## src/rtl/alu_operand_sequencer.sv

```systemverilog
// Mini ALU front end: serially collects A, B and opcode, then captures the unit result with valid/ready.
// Optional macro ALU_LOAD_EDGE_EN makes load rising-edge sensitive instead of level sensitive.
module alu_operand_sequencer #(
  parameter int W     = 6,
  parameter int OPW   = 3,
  parameter int N_OPS = 8
) (
  input  logic           clk,
  input  logic           rst_n,
  input  logic [W-1:0]   din,
  input  logic           load,
  input  logic           clear,
  output logic [W-1:0]   x1,
  output logic [W-1:0]   y1,
  output logic [OPW-1:0] op_sel,
  input  logic [W-1:0]   c_in,
  output logic [W-1:0]   result,
  output logic           out_valid,
  input  logic           out_ready,
  output logic           err,
  output logic           busy,
  output logic [2:0]     state_dbg
);

  typedef enum logic [2:0] {
    S_A    = 3'd0,
    S_B    = 3'd1,
    S_OP   = 3'd2,
    S_EXEC = 3'd3,
    S_DONE = 3'd4
  } state_t;

  state_t state;
  logic   load_go;

`ifdef ALU_LOAD_EDGE_EN
  logic load_d;

  // load_d follows load in every state, so a held strobe advances only once
  always_ff @(posedge clk or negedge rst_n) begin
    if (!rst_n) load_d <= 1'b0;
    else        load_d <= load;
  end

  assign load_go = load & ~load_d;
`else
  assign load_go = load;
`endif

  always_ff @(posedge clk or negedge rst_n) begin
    if (!rst_n) begin
      state     <= S_A;
      x1        <= '0;
      y1        <= '0;
      op_sel    <= '0;
      result    <= '0;
      out_valid <= 1'b0;
      err       <= 1'b0;
    end else if (clear) begin
      state     <= S_A;
      x1        <= '0;
      y1        <= '0;
      op_sel    <= '0;
      result    <= '0;
      out_valid <= 1'b0;
      err       <= 1'b0;
    end else begin
      unique case (state)
        S_A: if (load_go) begin
          x1    <= din;
          state <= S_B;
        end
        S_B: if (load_go) begin
          y1    <= din;
          state <= S_OP;
        end
        S_OP: if (load_go) begin
          op_sel <= din[OPW-1:0];
          state  <= S_EXEC;
        end
        // Opcodes past the implemented units yield a zero result flagged by err
        S_EXEC: begin
          if (int'(op_sel) < N_OPS) begin
            result <= c_in;
            err    <= 1'b0;
          end else begin
            result <= '0;
            err    <= 1'b1;
          end
          out_valid <= 1'b1;
          state     <= S_DONE;
        end
        S_DONE: if (out_ready) begin
          out_valid <= 1'b0;
          err       <= 1'b0;
          state     <= S_A;
        end
        default: state <= S_A;
      endcase
    end
  end

  assign busy      = (state == S_EXEC) || (state == S_DONE);
  assign state_dbg = state;

endmodule

```

## config.mk

```make
export PLATFORM = ihp-sg13g2
export DESIGN_NAME = alu_operand_sequencer
export DESIGN_NICKNAME = d
export VERILOG_FILES = /design/src/rtl/alu_operand_sequencer.sv
export SDC_FILE = /design/constraint.sdc
export NUM_CORES = 1
export LEC_CHECK = 0
export BUFFER_PORTS_ARGS = -buffer_cell sg13g2_buf_2
export CORE_AREA = 18 18 83 86
export CTS_CLUSTER_SIZE = 7
export DETAILED_ROUTE_END_ITERATION = 12
export DIE_AREA = 0 0 101 104
export PLACE_DENSITY = 0.83
export RECOVER_POWER = 100
export SLEW_MARGIN = 5
export SYNTH_ARGS = -nofsm -noshare
export SYNTH_HDL_FRONTEND = slang
export SYNTH_SLANG_ARGS = --single-unit
```

## constraint.sdc

```tcl
create_clock -name clk -period 1.4 [get_ports clk]
set_input_delay 0.14 -clock clk [delete_from_list [all_inputs] [get_ports clk]]
set_output_delay 0.14 -clock clk [all_outputs]
set_load 0.005 [all_outputs]
```

==> results of run 1 <==
-- logic make-up (layout without fill, tap and decap cells) --
group	Yosys count	count (layout)	synth area share [%]
buffers and inverters	9	61	3.79
other	1	1	0.337
and+or+nand+nor	51	51	22.2
DFF	25	25	56.9
AOI/OAI and AO/OA	10	10	4.21
muxes	15	15	12.6
-- power groups by stage --
stage / clock [W] / sequential [W] / combinational (W)
finish: 0.000226 / 0.000999 / 0.000116
global route: 0.000268 / 0.000997 / 0.000128
CTS: 0.000240 / 0.000998 / 0.000124
detailed placement: 0 / 0.00102 / 0.000123
global placement: 0 / 0.00102 / 0.000119
floorplan: 0 / 0.00102 / 0.0000659
-- worst max-delay path: stages, from the launching register on --
cell,delay (ns)
dfrbpq_1,0.23
buf_1,0.12
nand3b_1,0.32
nand2_1,0.10
buf_2,0.09
-- path summary, 6_finish.rpt --
path,startpoint,to,slack [ns],depth (start not counted)
setup / recovery,state_dbg[2],busy,0.20,4
hold / removal,c_in[1],result[1],0.10,3
setup reg to reg,state_dbg[1],op_sel[2],0.24,3
hold reg to reg,result[0],result[0],0.31,2
max in group asynchronous,rst_n,y1[3],0.86,2
min in group asynchronous,rst_n,state_dbg[1],0.23,1
-- area by class of cell --
cell class | count | area share [%]
Sequential cell | 25 | 48.1
Multi-Input combinational cell | 76 | 32.9
Timing Repair Buffer | 52 | 16.0
Clock inverter | 3 | 0.642
Tie cell | 1 | 0.285
Inverter | 1 | 0.214
Clock buffer | 5 | 1.78
-- routing by layer --
metal,up-vias,wire [microns],GRT usage [%]
Metal5,-,0,0
Metal2,411,2490,16.5
Metal3,12,1640,8.18
Metal1,489,-,-
Metal4,0,55,0
-- per-stage QoR --
| stage | setup slack (ns) | instances | total power, W | area [sq um] |
|---|---|---|---|---|
| 2_1_floorplan | 0.507 | 111 | 0.00108 | 2150 |
| 4_1_cts | 0.173 | 163 | 0.00136 | 2590 |
| 3_5_place_dp | 0.350 | 155 | 0.00114 | 2530 |
| 3_3_place_gp | 0.389 | 155 | 0.00114 | 2530 |
| 6_report | 0.198 | 163 | 0.00134 | 2540 |
| 5_1_grt | 0.0541 | 163 | 0.00139 | 2540 |
-- cell usage in the layout (no fill, tap or decap), drive strengths merged --
| cell | instances |
|---|---|
| mux2 | 15 |
| buf | 57 |
| tielo | 1 |
| nor2b | 24 |
| nand3b | 5 |
| nand2 | 9 |
| nor2 | 3 |
| nand2b | 1 |
| or2 | 1 |
| nand3 | 6 |
| a21oi | 10 |
| nor3 | 1 |
| dfrbpq | 25 |
| nor4 | 1 |
| inv | 4 |
-- state kept, by name, summed over array words and instances, names as in the netlist --
| signal | cells |
|---|---|
| state_dbg | 3 |
| y1 | 6 |
| op_sel | 3 |
| x1 | 6 |
| result | 6 |
| out_valid | 1 |
==> impl_metrics.yaml, run 1 <==
status:
  status: "finished clean"
die:
  placementRows: 17
  nWellTaps: 0
  die_h_microns: 104
  die_area_sq_um: 10500
  core_area_sq_um: 4130
  initial_core_util_pct: 52.1
  die_x_microns: 101
  io_pins: 44
place:
  numPortBuffers: 42
  dp_hpwl_microns: 3460
  place_congestion: 0.508
pwr:
  power_density_nw_per_um2: 527
  seqPwrFrac_pct: 74.5
  switching_share_pct: 15.9
  ir_drop_v: 0.00526
  p_comb_share_pct: 8.7
  p_leak_nw: 110
  p_switching_w: 0.000214
  clock_power_share_pct: 16.9
  power.internal_w: 0.00113
cts:
  cts_root_buf: "buf_2"
  cts_setup_buffers: 0
  cts_hold_buf: 0
  ctsLongestPathBuffers: 2
  cts_tree: "built"
  clock_latency_ns: 0.20
  htree_levels: 2
  cts_buffers: 5
  cts.sinks: 25
  ctsResizeCount: 0
  clkTransAtPathRegs_ns: 0.08
global_routing:
  grt_pass1_wl_microns: 6540
  grt_max_degree: 9
  antenna_found_initial: 0
  overflow: 0
  grt_usage_pct: 5.85
  grt_pass1_vias: 981
sta:
  layout_worst_path_cycle_share_pct: 85.8
  fin_setup_tns_ns: 0
  hold_viol: 0
  setup_viol: 0
  fmax_mhz: 832
  fin_skew_ns: 0.00958
  fanout_violations: 0
  worst_pin_slew_ns: 0.391
  slew_headroom_pct: 84.4
  slew_violations: 0
  holdWs_ns: 0.105
  finalCriticalPeriod_ns: 1.20
  rsz0062_at_grt: "false"
logic_synthesis:
  synth_ff_type: "dfrbpq_1"
  synth.top_cells.by_count: "dfrbpq_1 (25), nor2b_1 (23), mux2_1 (15)"
  synth_top_cell_area_share_pct: 56.9
  synth_seq_area_share_pct: 56.9
  syn_inst: 111
  synth.most_common_cell: "dfrbpq_1"
  ys_top_cells_by_area: "dfrbpq_1 (57%), mux2_1 (13%), nor2b_1 (9.7%)"
  synth_nets: 128
  ys_types: 18
  ys_seq_elements: 25
  synth_top_area_cell: "dfrbpq_1"
  syn_area_per_cell_sq_um: 19.4
  ys_warn_count: 1
  netlist_area_sq_um: 2150
layout:
  nNetsFinal: 179
  layout-drive-gt1-share_pct: 14.7
  area_growth_pct: 18.1
  seqCellArea_sq_um: 1220
  n_antenna_cell: 0
  multiInputGateArea_sq_um: 836
  nFillCells: 221
  utilization_pct: 61.5
setup_path:
  critPathLaunchType: "flop"
  cp_data_required_time_ns: 1.26
  end_kind: "output port"
  critPathKind: "flop to output port"
  critPathMaxFanout: 8
  worstPathArrival_ns: 1.06
detailed_routing:
  avgRoutedWirePerCell_microns: 25.7
  vias: 912
  drt_iter0_drc: 79
  via_per_inst: 5.60
  first_pass_iters: 4
  remaining_drc_errors: 0
  drt.antenna.violating_nets: 0
  routed_wl_microns: 4190
hold_path:
  hold_path.class: "input pin to flop"
run:
  drv_cap: 0
No activity file was read; power rests on OpenSTA's default activity.
==> run 2, diff against run 1 <==
==> constraint.sdc (replaced) <==
create_clock -name clk -period 1.4 [get_ports clk]
set_input_delay 0.07 -clock clk [delete_from_list [all_inputs] [get_ports clk]]
set_output_delay 0.07 -clock clk [all_outputs]
set_load 0.005 [all_outputs]
==> impl_metrics.yaml, run 2 (same netlist as run 1, synthesis figures left out) <==
setup_path:
  crit_chain: "nor2b_1 -> nand3b_1 -> mux2_1"
  rrSetupSlack_ns: 0.25
  slowest_delay_ns: 0.32
  r2r_end: "op_sel[1]"
  r2r_cells: 3
  end_kind: "flop"
  worstPathArrival_ns: 1.25
  timing.rr.start: "state_dbg[1]"
  critPathLaunchType: "flop"
  critPathKind: "flop to flop"
  critPathMaxFanout: 8
  cp_data_required_time_ns: 1.50
  cpMaxStageDelayCell: "nor2b_1"
detailed_routing:
  vias: 940
  top_layer_used: "Metal4"
  remaining_drc_errors: 0
  routed_wl_microns: 4260
  drt.antenna.violating_nets: 0
  metal3_length_microns: 1700
  first_pass_iters: 4
  wl_metal4_microns: 76
  metal2_length_microns: 2480
  drt_iter0_drc: 87
  via_per_inst: 5.77
  avgRoutedWirePerCell_microns: 26.1
cts:
  htree_levels: 2
  cts_hold_buf: 0
  cts_buffers: 5
  ctsLongestPathBuffers: 2
  cts_root_buf: "buf_2"
  clock_latency_ns: 0.21
  cts_setup_buffers: 0
  cts_tree: "built"
  cts.sinks: 25
  clkTransAtPathRegs_ns: 0.08
  ctsResizeCount: 0
sta:
  hold_viol: 0
  fin_skew_ns: 0.00760
  rsz0062_at_grt: "false"
  finalCriticalPeriod_ns: 1.15
  setup_viol: 0
  holdWs_ns: 0.0256
  fanout_violations: 0
  slew_headroom_pct: 81.3
  slew_violations: 0
  layout_worst_path_cycle_share_pct: 82.2
  fin_ws_ns: 0.249
  worst_pin_slew_ns: 0.470
  fin_setup_tns_ns: 0
  fmax_mhz: 869
die:
  die_h_microns: 104
  nWellTaps: 0
  core_area_sq_um: 4130
  die_x_microns: 101
  io_pins: 44
  placementRows: 17
  die_area_sq_um: 10500
  initial_core_util_pct: 52.1
status:
  status: "finished clean"
global_routing:
  antenna_found_initial: 0
  grt_max_degree: 9
  grt_pass1_wl_microns: 6500
  overflow: 0
  grt_pass1_vias: 949
  grt_usage_pct: 5.93
hold_path:
  holdPathEnd: "result[2]"
  min_from: "c_in[2]"
  hold_path.class: "input pin to flop"
  worstHoldPathCells: 3
layout:
  seqCellArea_sq_um: 1220
  nNetsFinal: 179
  layoutNonFillerInstCount: 163
  multiInputGateArea_sq_um: 836
  reg_top3: "result (6), x1 (6), y1 (6)"
  n_antenna_cell: 0
  layout-drive-gt1-share_pct: 13.5
  layout_commonest_cell: "buf_1"
  final_cell_mix: "buf_1 (37), dfrbpq_1 (25), nor2b_1 (24), buf_2 (20), mux2_1 (15)"
  area_growth_pct: 17.9
  nFillCells: 236
place:
  numPortBuffers: 42
  place_congestion: 0.506
  dp_hpwl_microns: 3380
  place_inst: 155
  preCtsSetupSlack_ns: 0.350
pwr:
  p_leak_nw: 108
  finalPower_w: 0.00135
  power_density_nw_per_um2: 531
  ir_drop_v: 0.00353
run:
  drv_cap: 0
run 2: per-layer routing:
| layer | vias up | track usage [%] |
|---|---|---|
| Metal5 | - | 0 |
| Metal4 | 0 | 0 |
| Metal3 | 19 | 7.98 |
| Metal2 | 432 | 17.2 |
| Metal1 | 489 | - |
run 2: power breakdown:
part / internal [W] / switching [W] / total [W]
Sequential: 0.000987 / 0.0000102 / 0.000997
Combinational: 0.0000614 / 0.0000565 / 0.000118
Clock: 0.0000784 / 0.000155 / 0.000233
run 2: layout make-up:
type	count	share of cell area, %
Sequential cell	25	48.2
Multi-Input combinational cell	76	32.9
Timing Repair Buffer	52	15.9
Clock buffer	5	1.79
Clock inverter	3	0.643
Tie cell	1	0.286
Inverter	1	0.214
run 2: stage by stage:
stage                     area, sq um  utilization, %
after floorplan                  2150               -
after global placement           2530            61.2
after detailed placement         2530            61.2
after CTS                        2590            62.7
after global routing             2540            61.5
final                            2540            61.5
run 2: worst max-delay path, delay by kind of cell (launching register included):
kind / cells / cell delay (ns)
flip-flops: 1 / 0.28
multiplexers: 1 / 0.19
AND/OR/NAND/NOR: 2 / 0.57
run 2: worst max-delay path by stage:
stage | startpoint | to | slack [ns] | cells past startpoint
after floorplan | state_dbg[2] | x1[0] | 0.51 | 3
after global placement | state_dbg[0] | x1[2] | 0.39 | 2
after detailed placement | state_dbg[0] | x1[3] | 0.35 | 2
after CTS | state_dbg[0] | x1[2] | 0.33 | 2
after global routing | state_dbg[1] | op_sel[1] | 0.17 | 3
final | state_dbg[1] | op_sel[1] | 0.25 | 3
==> run 3, diff against run 2 <==
--- a/config.mk
+++ b/config.mk
@@ -6,11 +6,11 @@
 export NUM_CORES = 1
 export LEC_CHECK = 0
 export BUFFER_PORTS_ARGS = -buffer_cell sg13g2_buf_2
-export CORE_AREA = 18 18 83 86
+export CORE_AREA = 18 18 89 92
 export CTS_CLUSTER_SIZE = 7
 export DETAILED_ROUTE_END_ITERATION = 12
-export DIE_AREA = 0 0 101 104
-export PLACE_DENSITY = 0.83
+export DIE_AREA = 0 0 107 110
+export PLACE_DENSITY = 0.74
 export RECOVER_POWER = 100
 export SLEW_MARGIN = 5
 export SYNTH_ARGS = -nofsm -noshare
==> constraint.sdc (replaced) <==
create_clock -name clk -period 0.99 [get_ports clk]
set_input_delay 0.0495 -clock clk [delete_from_list [all_inputs] [get_ports clk]]
set_output_delay 0.0495 -clock clk [all_outputs]
set_load 0.005 [all_outputs]
==> impl_metrics.yaml, run 3 (same netlist as run 1, synthesis figures left out) <==
status:
  status: "finished clean"
detailed_routing:
  wl_metal4_microns: 1
  remaining_drc_errors: 0
  drt_iter0_drc: 42
  metal2_length_microns: 2060
  drt.antenna.violating_nets: 0
  metal3_length_microns: 2200
  routed_wl_microns: 4260
  avgRoutedWirePerCell_microns: 25.0
  first_pass_iters: 4
  via_per_inst: 5.56
  vias: 945
setup_path:
  path_buf_inv: 2
  cpMaxStageDelayCell: "dfrbpq_1"
  critPathLaunchType: "flop"
  worstPathArrival_ns: 1.01
  timing.rr.start: "state_dbg[0]"
  critPathMaxFanout: 8
  end_kind: "flop"
  crit_chain: "buf_1 -> nor4_2 -> buf_4 -> mux2_1"
  critPathKind: "flop to flop"
  cp_top_family: "buffers and inverters"
  slowest_delay_ns: 0.18
  rrSetupSlack_ns: 0.07
  r2r_cells: 4
  cp_data_required_time_ns: 1.08
  r2r_end: "x1[5]"
die:
  io_pins: 44
  core_area_sq_um: 5070
  die_x_microns: 107
  die_area_sq_um: 11800
  initial_core_util_pct: 42.5
  nWellTaps: 0
  placementRows: 19
  die_h_microns: 110
hold_path:
  min_from: "c_in[2]"
  worstHoldPathCells: 3
  holdPathEnd: "result[2]"
  hold_path.class: "input pin to flop"
layout:
  nFillCells: 304
  layout_commonest_cell: "buf_1"
  final_cell_mix: "buf_1 (42), dfrbpq_1 (25), nor2b_1 (23), buf_2 (16), mux2_1 (15)"
  reg_top3: "result (6), x1 (6), y1 (6)"
  area_growth_pct: 22.2
  layout-drive-gt1-share_pct: 14.7
  n_antenna_cell: 0
  nNetsFinal: 186
  utilization_pct: 51.9
  multiInputGateArea_sq_um: 840
  seqCellArea_sq_um: 1220
sta:
  slew_violations: 0
  setup_viol: 0
  fin_ws_ns: 0.0665
  finalCriticalPeriod_ns: 0.923
  fin_setup_tns_ns: 0
  fin_skew_ns: 0.00224
  worst_pin_slew_ns: 0.246
  layout_worst_path_cycle_share_pct: 93.3
  fanout_violations: 0
  fmax_mhz: 1080
  hold_viol: 0
  slew_headroom_pct: 90.2
pwr:
  clock_power_share_pct: 20.9
  p_leak_nw: 162
  p_comb_share_pct: 8.8
  ir_drop_v: 0.00572
  switching_share_pct: 15.9
  power_density_nw_per_um2: 767
  seqPwrFrac_pct: 70.3
  power.internal_w: 0.00170
  p_switching_w: 0.000320
cts:
  cts_root_buf: "buf_4"
  ctsLongestPathBuffers: 2
  cts_tree: "built"
  clock_latency_ns: 0.20
  cts_hold_buf: 0
  clkTransAtPathRegs_ns: 0.05
  cts_buffers: 5
  cts.sinks: 25
  htree_levels: 2
global_routing:
  grt_max_degree: 9
  antenna_found_initial: 0
  overflow: 0
  grt_pass1_wl_microns: 6670
  grt_pass1_vias: 1060
  grt_usage_pct: 5.37
place:
  dp_hpwl_microns: 3400
  preCtsSetupSlack_ns: -0.0122
  numPortBuffers: 42
  place_congestion: 0.526
run:
  drv_cap: 0
[run 3: cell count changes in the layout (fill, tap and decap cells not counted), sizes merged]
cell and delta:
buf +7
[run 3: worst min-delay path, stage by stage]
cell and delay [ns]:
buf_2 0.06, nand3_1 0.03, a21oi_1 0.05
[run 3: power by group through the flow]
stage	clock [W]	combinational [W]	sequential [W]
floorplan	0	0.0000932	0.00144
global placement	0	0.000179	0.00144
detailed placement	0	0.000183	0.00144
CTS	0.000432	0.000186	0.00142
global route	0.000473	0.000196	0.00142
finish	0.000421	0.000177	0.00142
[run 3: through the flow]
stage	hold WS [ns]	cells	total power (W)	instance area [sq um]
after global placement	0.223	160	0.00162	2570
after global routing	0.0182	170	0.00209	2630
after floorplan	0.147	111	0.00153	2150
final	0.0248	170	0.00202	2630
after detailed placement	0.232	160	0.00162	2570
after CTS	0.0204	170	0.00204	2680
[run 3: worst max-delay path by stage]
stage	startpoint	endpoint	slack [ns]	cells past startpoint
CTS	state_dbg[0]	x1[5]	0.05	4
finish	state_dbg[0]	x1[5]	0.07	4
global route	state_dbg[0]	op_sel[1]	-0.005	3
global placement	state_dbg[0]	y1[5]	0.03	3
detailed placement	state_dbg[0]	y1[4]	-0.01	3
floorplan	state_dbg[2]	x1[0]	0.1	3
[run 3: area by class of cell]
class	instances	share of cell area, %
inverters	1	0.207
repair buffers	59	17.7
clock inverters	3	0.621
multi-input cells	76	31.9
flip-flops and latches	25	46.6
tie cells	1	0.276
clock buffers	5	2.76
[run 3: timing repair]
item                       4_1_cts  5_1_grt
gates resized for setup          0        1
setup buffers                    2        0
pin swaps                        2        0
cloned                           0        0
setup endpoints to repair        7        2
[run 3: per-layer routing]
layer	part of all wire [%]	GRT usage [%]
Metal5	0	0
Metal4	0.023	0
Metal3	52	9.12
Metal2	48	12.6
